**config.mk**
```make
export PLATFORM = ihp-sg13g2
export DESIGN_NAME = uart_rx
export DESIGN_NICKNAME = d
export VERILOG_FILES = /design/src/rtl/uart_pkg.sv /design/src/rtl/uart_sync2.sv /design/src/rtl/uart_rx.sv
export SDC_FILE = /design/constraint.sdc
export NUM_CORES = 1
export LEC_CHECK = 0
export ABC_AREA = 1
export ABC_CLOCK_PERIOD_IN_PS = 1100
export BUFFER_PORTS_ARGS = -buffer_cell sg13g2_buf_2
export CORE_MARGIN = 20
export CORE_UTILIZATION = 52
export DETAILED_ROUTE_END_ITERATION = 8
export GPL_TIMING_DRIVEN = 1
export PLACE_DENSITY_LB_ADDON = 0.2
export RECOVER_POWER = 100
export SKIP_CTS_REPAIR_TIMING = 1
export SYNTH_ARGS = -nofsm -noshare
export SYNTH_HDL_FRONTEND = slang
export SYNTH_HIERARCHICAL = 1
export SYNTH_SLANG_ARGS = --single-unit
```
**constraint.sdc**
```tcl
create_clock -name clk -period 1.1 [get_ports clk]
set_input_delay 0.165 -clock clk [delete_from_list [all_inputs] [get_ports clk]]
set_output_delay 0.165 -clock clk [all_outputs]
set_load 0.1 [all_outputs]
```
**src/rtl/uart_pkg.sv**
```systemverilog
// Shared UART constants and receiver state encoding.
// Imported by the receiver and any future UART blocks.
package uart_pkg;

    localparam int UART_CLKS_PER_BIT_DEFAULT = 868;
    localparam int UART_DATA_BITS            = 8;

    typedef enum logic [2:0] {
        IDLE,
        START,
        DATA,
        PARITY,
        STOP,
        WAIT_HIGH
    } uart_rx_state_t;

endpackage

```
**src/rtl/uart_sync2.sv**
```systemverilog
// Two-flop synchronizer for an asynchronous single-bit input.
// Latency: 2 clk. No backpressure; RST_VAL is the value held through reset.
module uart_sync2 #(
    parameter logic RST_VAL = 1'b1
) (
    input  logic clk,
    input  logic rst,
    input  logic d,
    output logic q
);

    logic meta;

    always_ff @(posedge clk) begin
        if (rst) begin
            meta <= RST_VAL;
            q    <= RST_VAL;
        end else begin
            meta <= d;
            q    <= meta;
        end
    end

endmodule

```
**src/rtl/uart_rx.sv**
```systemverilog
// 8N1 UART receiver (8E1 with UART_RX_PARITY_EN) into a one-entry valid/ready holding register.
// Latency: 2 + CLKS_PER_BIT/2 + 9*CLKS_PER_BIT + 1 clk from rx_i falling to rx_valid_o (+CLKS_PER_BIT with parity).
// Backpressure: a byte completing while the holding register is full and not consumed is dropped and overrun_o pulses.
module uart_rx
    import uart_pkg::*;
#(
    parameter int CLKS_PER_BIT = UART_CLKS_PER_BIT_DEFAULT
) (
    input  logic                      clk,
    input  logic                      rst,
    input  logic                      rx_i,
    output logic [UART_DATA_BITS-1:0] rx_data_o,
    output logic                      rx_valid_o,
    input  logic                      rx_ready_i,
    output logic                      busy_o,
    output logic                      frame_err_o,
    output logic                      parity_err_o,
    output logic                      overrun_o
);

    localparam int CW = $clog2(CLKS_PER_BIT);
    localparam logic [CW-1:0] CNT_BIT  = CW'(CLKS_PER_BIT - 1);
    localparam logic [CW-1:0] CNT_HALF = CW'(CLKS_PER_BIT / 2 - 1);
    localparam logic [2:0]    LAST_BIT = 3'(UART_DATA_BITS - 1);

    uart_rx_state_t            state_q, state_d;
    logic [CW-1:0]             cnt_q;
    logic [2:0]                bit_idx_q;
    logic [UART_DATA_BITS-1:0] shift_q;
    logic [UART_DATA_BITS-1:0] data_q;
    logic                      valid_q;
    logic                      ferr_q;
    logic                      ovr_q;
    logic                      rx_s;
    logic                      cnt_clr;
    logic                      cnt_done;
    logic                      sample_data;
    logic                      commit;
    logic                      ferr_set;
    logic                      consume;

    uart_sync2 #(
        .RST_VAL (1'b1)
    ) u_sync (
        .clk (clk),
        .rst (rst),
        .d   (rx_i),
        .q   (rx_s)
    );

    assign cnt_done = (cnt_q == CNT_BIT);
    assign consume  = valid_q && rx_ready_i;

`ifdef UART_RX_PARITY_EN
    logic par_q;
    logic par_sample;
    logic perr_set;
    logic perr_q;
    logic par_bad;

    // Even parity: data bits plus parity bit must XOR to zero.
    assign par_bad = ^{shift_q, par_q};
`endif

    always_comb begin
        state_d     = state_q;
        cnt_clr     = 1'b0;
        sample_data = 1'b0;
        commit      = 1'b0;
        ferr_set    = 1'b0;
`ifdef UART_RX_PARITY_EN
        par_sample  = 1'b0;
        perr_set    = 1'b0;
`endif
        case (state_q)
            IDLE: begin
                cnt_clr = 1'b1;
                if (!rx_s) state_d = START;
            end
            START: begin
                if (cnt_q == CNT_HALF) begin
                    cnt_clr = 1'b1;
                    state_d = rx_s ? IDLE : DATA;
                end
            end
            DATA: begin
                if (cnt_done) begin
                    cnt_clr     = 1'b1;
                    sample_data = 1'b1;
                    if (bit_idx_q == LAST_BIT) begin
`ifdef UART_RX_PARITY_EN
                        state_d = PARITY;
`else
                        state_d = STOP;
`endif
                    end
                end
            end
`ifdef UART_RX_PARITY_EN
            PARITY: begin
                if (cnt_done) begin
                    cnt_clr    = 1'b1;
                    par_sample = 1'b1;
                    state_d    = STOP;
                end
            end
`endif
            STOP: begin
                if (cnt_done) begin
                    cnt_clr = 1'b1;
                    if (!rx_s) begin
                        ferr_set = 1'b1;
                        state_d  = WAIT_HIGH;
                    end
`ifdef UART_RX_PARITY_EN
                    else if (par_bad) begin
                        perr_set = 1'b1;
                        state_d  = IDLE;
                    end
`endif
                    else begin
                        commit  = 1'b1;
                        state_d = IDLE;
                    end
                end
            end
            WAIT_HIGH: begin
                cnt_clr = 1'b1;
                if (rx_s) state_d = IDLE;
            end
            default: begin
                cnt_clr = 1'b1;
                state_d = IDLE;
            end
        endcase
    end

    always_ff @(posedge clk) begin
        if (rst) state_q <= IDLE;
        else     state_q <= state_d;
    end

    always_ff @(posedge clk) begin
        if (rst) begin
            cnt_q     <= '0;
            bit_idx_q <= '0;
            shift_q   <= '0;
            data_q    <= '0;
            valid_q   <= 1'b0;
            ferr_q    <= 1'b0;
            ovr_q     <= 1'b0;
        end else begin
            cnt_q <= cnt_clr ? '0 : cnt_q + CW'(1);
            if (state_q != DATA)  bit_idx_q <= '0;
            else if (sample_data) bit_idx_q <= bit_idx_q + 3'd1;
            if (sample_data) shift_q <= {rx_s, shift_q[UART_DATA_BITS-1:1]};
            ferr_q <= ferr_set;
            ovr_q  <= commit && valid_q && !rx_ready_i;
            // A commit wins over a simultaneous consume so the register stays full.
            if (commit && (!valid_q || rx_ready_i)) begin
                data_q  <= shift_q;
                valid_q <= 1'b1;
            end else if (consume) begin
                valid_q <= 1'b0;
            end
        end
    end

`ifdef UART_RX_PARITY_EN
    always_ff @(posedge clk) begin
        if (rst) begin
            par_q  <= 1'b0;
            perr_q <= 1'b0;
        end else begin
            if (par_sample) par_q <= rx_s;
            perr_q <= perr_set;
        end
    end

    assign parity_err_o = perr_q;
`else
    assign parity_err_o = 1'b0;
`endif

    assign rx_data_o   = data_q;
    assign rx_valid_o  = valid_q;
    assign busy_o      = (state_q != IDLE);
    assign frame_err_o = ferr_q;
    assign overrun_o   = ovr_q;

endmodule

```
==> metrics.yaml, run 1 <==
timing:
  clock.fmax_mhz: 895
  pins_over_their_fanout_limit: 0
  final.min_clock_period_ns: 1.12
  hold_violations: 0
  unrepaired_setup_endpoints_after_global_routing: "yes"
  worst_slew_margin_rel: 0.829
  count_of_endpoints_failing_setup_in_the_final_report: 4
  clock_skew_ns: 0.00661
  setup_slack_ns: -0.0174
  tightest_slew_ns: 0.429
  fraction_of_the_cycle_the_final_worst_path_needs: 1.02
  timing.final.max_slew_violations: 0
setup_path:
  timing.critical_path.to_type: "flip-flop"
  crit_arrival_ns: 1.22
  critical_path.startpoint_type: "flip-flop"
  cp-startpoint: "cnt_q[5]$_SDFF_PP0_"
  crit-reg2reg-launch: "cnt_q[5]$_SDFF_PP0_"
  worst_r2r_path_depth: 8
  timing.critical_path.to: "shift_q[1]$_SDFFE_PP0P_"
  worstReg2RegEnd: "shift_q[1]$_SDFFE_PP0P_"
  worstSetupPathType: "flip-flop to flip-flop"
  path_max_fanout: 8
  required_ns: 1.20
  ff2ff_setup_slack_ns: -0.02
yosys:
  yosys-top-cells-count: "dfrbpq_1 (37), nor2_1 (32), nand2_1 (27)"
  yosysSeqAreaShare: 0.559
  post_synth_main_area_contributors: "dfrbpq_1 (56%), nor2_1 (7.2%), nand2_1 (6.0%)"
  synth_most_common_cell: "dfrbpq_1"
  ys_ff_latch: 37
  syn-instance-count: 209
  post-synth-top-area-cell: "dfrbpq_1"
  synth_top_area_frac: 0.559
  synthDistinctLibCells: 25
  synth-main-ff-cell: "dfrbpq_1"
  syn-mean-instance-area_um2: 15.5
  post_synthesis_instance_area_um2: 3240
  synth-warning-count: 4
drt:
  drtAntennaViolNets: 0
  first_pass_iters: 4
  detail_route.vias_per_cell: 4.84
  postRouteWirelength_mm: 5.01
  post_dr_wirelength_cell_um: 16.3
  route.detailed.drc: 0
  dr_total_vias: 1487
  drt_iter0_drc: 63
placement:
  dpl_worst_slack_ns: -0.0345
  port_buffers: 15
  place_inst: 285
  dp.final_hpwl_mm: 3.67
  gp_congestion: 0.479
grt:
  grt_antenna_before_repair: 0
  grt_pass1_wl_mm: 8.12
  maximum_number_of_pins_on_one_net_before_global_route_repair: 9
  grt_pass1_vias: 1494
  grt_remaining_overflow: 0
  grt_use_total: 0.0521
status:
  outcome: "finished with violations"
  violations: "setup timing"
power_and_ir_drop:
  max-vdd-ir-drop_uv: 4970
  clock_power_share: 0.215
  part_of_the_power_in_combinational_logic: 0.157
  design_power_total_mw: 3.08
  swShare: 0.214
  cellInternalPower_mw: 2.42
  power.leakage_nw: 131
  powerDensity_nw_per_um2: 745
  power.net_switching_mw: 0.658
  power_frac_seq: 0.628
finish:
  regArea_um2: 1820
  drive_gt1_frac: 0.208
  fillerInstances: 299
  areaGrowthSynthToFinish_pct: 27.3
  layout_cells_excl_fill: 307
  multiInputGateArea_um2: 1250
  antenna_cells_inserted: 0
  fin_util: 0.694
  num-nets-final: 306
clock_tree:
  worst_setup_hold_path_clk_slew_ns: 0.04
  worst_skew_pair.late_latency_ns: 0.22
  cts_root_buf: "buf_4"
  cts_num_sinks: 37
  clock_path_buffers: 2
  cts_tree: "done"
  cts_buffers: 9
  cts-htree-levels: 3
floorplanning:
  die_w_um: 119
  initial_core_utilization: 0.545
  die_area_um2: 14200
  core_region_area_um2: 5950
  number_of_rows_in_the_core_area: 20
  number_of_placed_i_o_pins: 17
  n_tap_cell: 0
  floorplan.die.height_um: 119
worst_hold_path:
  hold_class: "input pin to flip-flop"
job:
  number_of_violations_of_the_max_capacitance_limit: 0
==> per-stage QoR <==
step	cell area (um2)	hold WS, ns	TNS [ns]
6_report	4130	0.0979	-0.0474
3_5_place_dp	3820	0.257	-0.204
5_1_grt	4130	0.0856	-1.84
4_1_cts	4000	0.0877	-0.427
2_1_floorplan	3500	0.250	0
3_3_place_gp	3820	0.256	-0.0402
==> power by group through the flow <==
stage / logic (mW) / clock network, mW / registers, mW
after floorplan: 0.319 / 0 / 1.94
after detailed placement: 0.441 / 0 / 1.94
after CTS: 0.442 / 0.690 / 1.92
after global placement: 0.440 / 0 / 1.94
final: 0.484 / 0.661 / 1.93
after global routing: 0.539 / 0.743 / 1.94
==> logic make-up (layout without fill, tap and decap cells) <==
family          count (synthesis)  after routing  synth area share
other cells                     3             38           0.00671
flops                          37             37             0.559
compound gates                 30             30            0.0872
buf+inv                        34             97            0.0716
simple gates                  105            105             0.276
==> how the worst min path moves through the flow <==
stage / cells after the start / to / start / slack, ns
2_1_floorplan: 2 / u_sync/q$_SDFF_PP1_ / u_sync/meta$_SDFF_PP1_ / 0.25
3_3_place_gp: 2 / u_sync/q$_SDFF_PP1_ / u_sync/meta$_SDFF_PP1_ / 0.26
3_5_place_dp: 2 / u_sync/q$_SDFF_PP1_ / u_sync/meta$_SDFF_PP1_ / 0.26
4_1_cts: 3 / u_sync/meta$_SDFF_PP1_ / rx_i / 0.09
5_1_grt: 3 / u_sync/meta$_SDFF_PP1_ / rx_i / 0.09
6_report: 3 / u_sync/meta$_SDFF_PP1_ / rx_i / 0.1
==> layout make-up <==
| type | instances | share of cell area |
|---|---|---|
| repair buffers | 52 | 0.105 |
| clock inverters | 3 | 0.00395 |
| flip-flops and latches | 37 | 0.441 |
| tie cells | 38 | 0.0668 |
| inverters | 29 | 0.0422 |
| clock buffers | 13 | 0.0386 |
| multi-input cells | 135 | 0.302 |
==> worst max-delay path: stages, from the launching register on <==
cell      delay, ns
dfrbpq_2       0.19
inv_2          0.03
nor3_2         0.09
nand3_1        0.15
buf_2          0.13
nor2_2         0.10
buf_4          0.14
buf_1          0.10
a21oi_2        0.06
==> placed cells by master (no fill, tap or decap), types with 2 or more instances in the layout <==
cell type   n
nand2_2    13
dfrbpq_1   31
o21ai_1    13
nor2b_1     4
nor4_1      2
nor2_2      5
a21oi_1    14
nor3_2      6
dfrbpq_2    6
a21oi_2     3
nand2_1    19
nor3_1     14
nand3_1     7
buf_1      42
inv_1      25
tiehi      37
nand4_1     2
buf_4      12
nor2_1     29
buf_2      10
and3_1      2
inv_2       6
==> layer usage <==
layer	part of all wire	GRT usage	wire length, um	up-vias
Metal5	0	0	0	-
Metal4	0.022	0	110	0
Metal3	0.42	0.0823	2110	27
Metal2	0.56	0.133	2790	607
Metal1	-	-	-	853
==> state kept, by name (all words and copies together) (netlist names), 3 cells and up <==
register   flops
bit_idx_q      3
cnt_q         10
state_q        3
shift_q        8
rx_data_o      8
Note: power is estimated with default switching activity, not from simulation.
==> run 2: changes to the inputs <==
--- a/config.mk
+++ b/config.mk
@@ -12,6 +12,7 @@
 export CORE_UTILIZATION = 52
 export DETAILED_ROUTE_END_ITERATION = 8
 export GPL_TIMING_DRIVEN = 1
+export MAX_ROUTING_LAYER = Metal4
 export PLACE_DENSITY_LB_ADDON = 0.2
 export RECOVER_POWER = 100
 export SKIP_CTS_REPAIR_TIMING = 1
@@ -19,3 +20,4 @@
 export SYNTH_HDL_FRONTEND = slang
 export SYNTH_HIERARCHICAL = 1
 export SYNTH_SLANG_ARGS = --single-unit
+export TNS_END_PERCENT = 100
==> constraint.sdc (replaced) <==
create_clock -name clk -period 1.1 [get_ports clk]
set_input_delay 0 -clock clk [delete_from_list [all_inputs] [get_ports clk]]
set_output_delay 0 -clock clk [all_outputs]
set_load 0.1 [all_outputs]
==> run 2 against run 1 <==
The flow still finishes with violations (setup timing). Utilization increased by 1.9 points. Global-route usage increased by 2.5 points. Worst hold slack improved by 0.17 ns. Cell count increased by 1.6%. Critical path depth did not move. Via count fell by 0.13%. Non-clock buffer count up 5. Clock-buffer cell count stayed put. Wire length increased by 7.9%. Critical path type unchanged. Highest routed layer unchanged.
==> metrics.yaml, run 2 (synthesized netlist as in run 1, its figures left out) <==
grt:
  grt_use_total: 0.0772  # was 0.0521
  maximum_number_of_pins_on_one_net_before_global_route_repair: 9  # unchanged
  grt_pass1_wl_mm: 8.50  # was 8.12 mm
  grt_remaining_overflow: 0  # unchanged
  grt_pass1_vias: 1513  # was 1494
  grt_antenna_before_repair: 0  # unchanged
finish:
  fin_util: 0.713  # was 0.694
  antenna_cells_inserted: 0  # unchanged
  finish.instance_area_um2: 4240  # was 4130 um2
  largest_register: "cnt_q"  # unchanged
  num-nets-final: 311  # was 306
  areaGrowthSynthToFinish_pct: 30.8  # was 27.3%
  mostFrequentLayoutCells: "buf_1 (43), tiehi (37), dfrbpq_1 (31), nor2_1 (27), inv_1 (24)"  # was buf_1 (42), tiehi (37), dfrbpq_1 (31), nor2_1 (29), inv_1 (25)
  fillerInstances: 300  # was 299
  drive_gt1_frac: 0.215  # was 0.208
  largest_register_ff_count: 10  # unchanged
  layout.cells.most_common: "buf_1"  # unchanged
floorplanning:
  die_area_um2: 14200  # unchanged
  initial_core_utilization: 0.545  # unchanged
  number_of_rows_in_the_core_area: 20  # unchanged
  floorplan.die.height_um: 119  # unchanged
  die_w_um: 119  # unchanged
  core_region_area_um2: 5950  # unchanged
  n_tap_cell: 0  # unchanged
  number_of_placed_i_o_pins: 17  # unchanged
setup_path:
  critical_path.startpoint_type: "flip-flop"  # unchanged
  worstSetupPathType: "flip-flop to flip-flop"  # unchanged
  max_stage_delay_ns: 0.20  # was 0.19 ns
  crit_arrival_ns: 1.24  # was 1.22 ns
  path_max_fanout: 6  # was 8
  timing.critical_path.to_type: "flip-flop"  # unchanged
  required_ns: 1.20  # about the same
  worst-path-buf-inv: 2  # was 4
  crit_path_cell_trace: "nand2_2 > nor2_2 > nand3_1 > nor3_2 > buf_2 > buf_2 > a21oi_2 > nor3_2"  # was inv_2 > nor3_2 > nand3_1 > buf_2 > nor2_2 > buf_4 > buf_1 > a21oi_2
  timing.critical_path.slowest_stage_cell: "dfrbpq_2"  # unchanged
  timing.critical_path.max_delay_family: "simple AND/OR/NAND/NOR gates"  # was buffers and inverters
placement:
  dpl-instance-area_um2: 3810  # was 3820 um2
  dpl_worst_slack_ns: -0.0616  # was -0.0345 ns
  dp.final_hpwl_mm: 3.85  # was 3.67 mm
  port_buffers: 15  # unchanged
  gp_congestion: 0.584  # was 0.479
drt:
  route.detailed.drc: 0  # unchanged
  postRouteWirelength_mm: 5.41  # was 5.01 mm
  detail_route.vias_per_cell: 4.76  # was 4.84
  drtAntennaViolNets: 0  # unchanged
  metal3_wirelength_mm: 2.26  # was 2.11 mm
  metal4RoutedLength_um: 68  # was 110 um
  first_pass_iters: 4  # unchanged
  drt_iter0_drc: 46  # was 63
  wl_metal2_mm: 3.08  # was 2.79 mm
  post_dr_wirelength_cell_um: 17.3  # was 16.3 um
  routed.top_layer: "Metal4"  # unchanged
  dr_total_vias: 1485  # was 1487
timing:
  fraction_of_the_cycle_the_final_worst_path_needs: 1.04  # was 1.02
  tightest_slew_ns: 0.427  # was 0.429 ns
  unrepaired_setup_endpoints_after_global_routing: "yes"  # unchanged
  clock_skew_ns: 0.00824  # was 0.00661 ns
  hold_violations: 0  # unchanged
  final.min_clock_period_ns: 1.15  # was 1.12 ns
  clock.fmax_mhz: 873  # was 895 MHz
  pins_over_their_fanout_limit: 0  # unchanged
  setup_slack_ns: -0.0458  # was -0.0174 ns
  count_of_endpoints_failing_setup_in_the_final_report: 7  # was 4
  worst_slew_margin_rel: 0.830  # was 0.829
  timing.final.max_slew_violations: 0  # unchanged
  finalSetupTns_ns: -0.119  # was -0.0474 ns
clock_tree:
  cts_tree: "done"  # unchanged
  cts_root_buf: "buf_4"  # unchanged
  cts-htree-levels: 3  # unchanged
  cts_buffers: 9  # unchanged
  worst_skew_pair.late_latency_ns: 0.23  # was 0.22 ns
  clock_path_buffers: 2  # unchanged
  cts_num_sinks: 37  # unchanged
  worst_setup_hold_path_clk_slew_ns: 0.05  # was 0.04 ns
job:
  number_of_violations_of_the_max_capacitance_limit: 0  # unchanged
power_and_ir_drop:
  clock_power_share: 0.218  # was 0.215
  power.leakage_nw: 125  # was 131 nW
  swShare: 0.216  # was 0.214
  powerDensity_nw_per_um2: 726  # was 745 nW/um2
  part_of_the_power_in_combinational_logic: 0.157  # about the same
  power.net_switching_mw: 0.667  # was 0.658 mW
  design_power_total_mw: 3.08  # about the same
  power_frac_seq: 0.625  # was 0.628
  max-vdd-ir-drop_uv: 9220  # was 4970 uV
  cellInternalPower_mw: 2.41  # was 2.42 mW
status:
  violations: "setup timing"  # unchanged
  outcome: "finished with violations"  # unchanged
worst_hold_path:
  hold_class: "flip-flop to flip-flop"  # was input pin to flip-flop
run 2: tightest hold or removal path, stage by stage (launching register included):
cell	delay (ns)
dfrbpq_1	0.18
inv_2	0.03
nand2_2	0.03
run 2: power groups by stage:
stage / sequential (mW) / clock [mW] / combinational (mW)
2_1_floorplan: 1.94 / 0 / 0.319
3_3_place_gp: 1.94 / 0 / 0.442
3_5_place_dp: 1.94 / 0 / 0.440
4_1_cts: 1.92 / 0.693 / 0.441
5_1_grt: 1.93 / 0.747 / 0.544
6_report: 1.93 / 0.671 / 0.483
run 2: area by class of cell:
type | count | area, um2 | share of cell area
tie cells | 38 | 276 | 0.0650
multi-input cells | 135 | 1260 | 0.297
clock buffers | 13 | 160 | 0.0376
flip-flops and latches | 37 | 1820 | 0.430
inverters | 29 | 176 | 0.0415
clock inverters | 3 | 16.3 | 0.00385
repair buffers | 57 | 533 | 0.126
run 2: stage by stage:
| step | std cells | hold WS, ns |
|---|---|---|
| detailed placement | 283 | 0.175 |
| floorplan | 244 | 0.0858 |
| global route | 312 | 0.277 |
| global placement | 283 | 0.163 |
| finish | 312 | 0.265 |
| CTS | 299 | -0.0626 |
run 2: metal layers:
metal,vias up,GRT usage
Metal5,-,-
Metal4,0,0
Metal3,14,0.0866
Metal2,607,0.142
Metal1,864,-
run 2: final timing paths:
kind,from,to,slack (ns),depth (start not counted)
worst max-delay path,cnt_q[0]$_SDFF_PP0_,rx_data_o[4]$_SDFFE_PP0P_,-0.05,8
worst min register to register,u_sync/meta$_SDFF_PP1_,u_sync/q$_SDFF_PP1_,0.26,2
worst max register to register,cnt_q[0]$_SDFF_PP0_,rx_data_o[4]$_SDFFE_PP0P_,-0.05,8
worst min-delay path,u_sync/meta$_SDFF_PP1_,u_sync/q$_SDFF_PP1_,0.26,2
==> run 3: changes to the inputs <==
--- a/config.mk
+++ b/config.mk
@@ -18,6 +18,5 @@
 export SKIP_CTS_REPAIR_TIMING = 1
 export SYNTH_ARGS = -nofsm -noshare
 export SYNTH_HDL_FRONTEND = slang
-export SYNTH_HIERARCHICAL = 1
 export SYNTH_SLANG_ARGS = --single-unit
 export TNS_END_PERCENT = 100
==> run 3 against run 2 <==
The flow still finishes with violations (setup timing). Critical endpoint is now cnt_q[8]$_SDFF_PP0_. First-iteration DRC count fell by 2.2%. Worst hold slack improved by 0.0048 ns. Power rose by 9.2%. Clock power fell by 9.1%. Synthesized cell count rose by 4.8%. Design area rose by 1.4%.
==> metrics.yaml, run 3 <==
placement:
  port_buffers: 15  # unchanged
  dpl_worst_slack_ns: -0.0374  # was -0.0616 ns
  dp.final_hpwl_mm: 3.83  # was 3.85 mm
  gp_congestion: 0.582  # was 0.584
  dpl-instance-area_um2: 3920  # was 3810 um2
clock_tree:
  worst_skew_pair.late_latency_ns: 0.22  # was 0.23 ns
  cts_buffers: 9  # unchanged
  cts_num_sinks: 37  # unchanged
  cts-htree-levels: 3  # unchanged
  worst_setup_hold_path_clk_slew_ns: 0.04  # was 0.05 ns
  clock_path_buffers: 2  # unchanged
  cts_tree: "done"  # unchanged
  cts_root_buf: "buf_4"  # unchanged
grt:
  grt_remaining_overflow: 0  # unchanged
  maximum_number_of_pins_on_one_net_before_global_route_repair: 9  # unchanged
  grt.metal2_usage: 0.134  # was 0.142
  grtUsagemetal4: 0  # unchanged
  grt_antenna_before_repair: 0  # unchanged
  metal3_usage: 0.0795  # was 0.0866
  grt_pass1_wl_mm: 8.24  # was 8.50 mm
  grt_pass1_vias: 1504  # was 1513
  grt_use_total: 0.0720  # was 0.0772
  grt_busiest_layer: "Metal2"  # unchanged
setup_path:
  timing.critical_path.slowest_stage_cell: "dfrbpq_1"  # was dfrbpq_2
  required_ns: 1.20  # about the same
  path_max_fanout: 3  # was 6
  max_stage_delay_ns: 0.20  # about the same
  crit_arrival_ns: 1.21  # was 1.24 ns
  worstReg2RegEnd: "cnt_q[8]$_SDFF_PP0_"  # was rx_data_o[4]$_SDFFE_PP0P_
  timing.critical_path.to_type: "flip-flop"  # unchanged
  worstSetupPathType: "flip-flop to flip-flop"  # unchanged
  critical_path.startpoint_type: "flip-flop"  # unchanged
  ff2ff_setup_slack_ns: -0.01  # was -0.05 ns
  crit-reg2reg-launch: "cnt_q[1]$_SDFF_PP0_"  # was cnt_q[0]$_SDFF_PP0_
  crit_path_cell_trace: "nand2_2 > buf_1 > nor3_2 > nand3_1 > nor3_2 > buf_1 > o21ai_1 > nor2b_1"  # was nand2_2 > nor2_2 > nand3_1 > nor3_2 > buf_2 > buf_2 > a21oi_2 > nor3_2
  worst_r2r_path_depth: 8  # unchanged
yosys:
  post_synthesis_instance_area_um2: 3310  # was 3240 um2
  synth-warning-count: 1  # was 4
  post_synth_main_area_contributors: "dfrbpq_1 (55%), nor2_1 (7.7%), nand2_1 (7.5%)"  # was dfrbpq_1 (56%), nor2_1 (7.2%), nand2_1 (6.0%)
  synth-main-ff-cell: "dfrbpq_1"  # unchanged
  ys_ff_latch: 37  # unchanged
  syn-mean-instance-area_um2: 15.1  # was 15.5 um2
  synth_most_common_cell: "dfrbpq_1"  # unchanged
  post-synth-top-area-cell: "dfrbpq_1"  # unchanged
  synthDistinctLibCells: 22  # was 25
  synth_top_area_frac: 0.548  # was 0.559
  yosys-top-cells-count: "dfrbpq_1 (37), nor2_1 (35), nand2_1 (34)"  # was dfrbpq_1 (37), nor2_1 (32), nand2_1 (27)
  yosysSeqAreaShare: 0.548  # was 0.559
  syn-instance-count: 219  # was 209
worst_hold_path:
  hold_class: "flip-flop to flip-flop"  # unchanged
  min_from: "u_sync.q$_SDFF_PP1_"  # was u_sync/meta$_SDFF_PP1_
  timing.hold.worst_endpoint: "frame_err_o$_SDFF_PP0_"  # was u_sync/q$_SDFF_PP1_
  min_delay_path_depth: 1  # was 2
drt:
  drt_iter0_drc: 45  # was 46
  metal3_wirelength_mm: 2.18  # was 2.26 mm
  metal4RoutedLength_um: 68  # unchanged
  wl_metal2_mm: 2.93  # was 3.08 mm
  route.detailed.drc: 0  # unchanged
  post_dr_wirelength_cell_um: 16.3  # was 17.3 um
  drtAntennaViolNets: 0  # unchanged
  first_pass_iters: 4  # unchanged
  detail_route.vias_per_cell: 4.74  # was 4.76
  postRouteWirelength_mm: 5.18  # was 5.41 mm
  dr_total_vias: 1508  # was 1485
timing:
  unrepaired_setup_endpoints_after_global_routing: "yes"  # unchanged
  hold_slack_ns: 0.270  # was 0.265 ns
  fraction_of_the_cycle_the_final_worst_path_needs: 1.01  # was 1.04
  clock_skew_ns: 0.00295  # was 0.00824 ns
  clock.fmax_mhz: 900  # was 873 MHz
  pins_over_their_fanout_limit: 0  # unchanged
  tightest_slew_ns: 0.420  # was 0.427 ns
  worst_slew_margin_rel: 0.833  # was 0.830
  timing.final.max_slew_violations: 0  # unchanged
  hold_violations: 0  # unchanged
  setup_slack_ns: -0.0113  # was -0.0458 ns
  final.min_clock_period_ns: 1.11  # was 1.15 ns
  count_of_endpoints_failing_setup_in_the_final_report: 5  # was 7
finish:
  mostFrequentLayoutCells: "buf_1 (41), tiehi (37), dfrbpq_1 (36), nor2_1 (29), inv_1 (27)"  # was buf_1 (43), tiehi (37), dfrbpq_1 (31), nor2_1 (27), inv_1 (24)
  areaGrowthSynthToFinish_pct: 30.1  # was 30.8%
  fin_util: 0.719  # was 0.713
  finish.instance_area_um2: 4300  # was 4240 um2
  multiInputGateArea_um2: 1360  # was 1260 um2
  fillerInstances: 315  # was 300
  largest_register_ff_count: 10  # unchanged
  largest_register: "cnt_q"  # unchanged
  layout.cells.most_common: "buf_1"  # unchanged
  num-nets-final: 321  # was 311
  regArea_um2: 1810  # was 1820 um2
  drive_gt1_frac: 0.192  # was 0.215
  antenna_cells_inserted: 0  # unchanged
floorplanning:
  die_w_um: 120  # was 119 um
  floorplan.die.height_um: 120  # was 119 um
  initial_core_utilization: 0.552  # was 0.545
  die_area_um2: 14300  # was 14200 um2
  number_of_rows_in_the_core_area: 20  # unchanged
  core_region_area_um2: 5990  # was 5950 um2
  n_tap_cell: 0  # unchanged
  number_of_placed_i_o_pins: 17  # unchanged
power_and_ir_drop:
  powerDensity_nw_per_um2: 782  # was 726 nW/um2
  power.leakage_nw: 124  # was 125 nW
  max-vdd-ir-drop_uv: 7310  # was 9220 uV
job:
  number_of_violations_of_the_max_capacitance_limit: 0  # unchanged
status:
  outcome: "finished with violations"  # unchanged
  violations: "setup timing"  # unchanged
[run 3: power by group]
| group | switching [mW] | internal [mW] |
|---|---|---|
| sequential | 0.0443 | 1.92 |
| clock | 0.302 | 0.308 |
| combinational | 0.514 | 0.281 |
| total | 0.861 | 2.51 |
[run 3: logic make-up (layout without fill, tap and decap cells)]
logic type	Yosys count	after routing	synth area share
and+or+nand+nor	124	124	0.323
DFF	37	37	0.548
buffers and inverters	33	96	0.0620
AOI/OAI and AO/OA	23	23	0.0631
other	2	38	0.00439
[run 3: per-stage QoR]
step / total power [mW] / TNS, ns / std cells
after global placement: 2.72 / 0 / 296
final: 3.37 / -0.0237 / 318
after global routing: 3.54 / -1.88 / 318
after CTS: 3.33 / -0.328 / 308
after detailed placement: 2.72 / -0.146 / 296
after floorplan: 2.48 / 0 / 255
[run 3: critical path: cells and delay by family, from the launching register on]
kind | cells | cell delay (ns)
compound gates | 1 | 0.07
buf+inv | 2 | 0.22
flops | 1 | 0.20
simple gates | 5 | 0.48
[run 3: worst max path at each step]
stage                             start                   endpoint  depth (start not counted)
finish              cnt_q[1]$_SDFF_PP0_        cnt_q[8]$_SDFF_PP0_                          8
global route        cnt_q[7]$_SDFF_PP0_  rx_data_o[3]$_SDFFE_PP0P_                         10
CTS                 cnt_q[7]$_SDFF_PP0_        cnt_q[8]$_SDFF_PP0_                         12
detailed placement  cnt_q[7]$_SDFF_PP0_        cnt_q[8]$_SDFF_PP0_                         12
global placement    cnt_q[7]$_SDFF_PP0_    state_q[0]$_SDFFE_PP0P_                         10
floorplan           cnt_q[0]$_SDFF_PP0_  rx_data_o[5]$_SDFFE_PP0P_                          9
[run 3: per-layer routing]
metal,vias up,part of all wire
Metal1,875,-
Metal2,623,0.57
Metal3,10,0.42
Metal4,0,0.013
Metal5,-,0
[run 3: area by class of cell]
| type | count | share of cell area |
|---|---|---|
| tie cells | 38 | 0.0641 |
| flip-flops and latches | 37 | 0.422 |
| multi-input cells | 147 | 0.317 |
| clock inverters | 3 | 0.00379 |
| repair buffers | 56 | 0.125 |
| clock buffers | 9 | 0.0304 |
| inverters | 28 | 0.0379 |
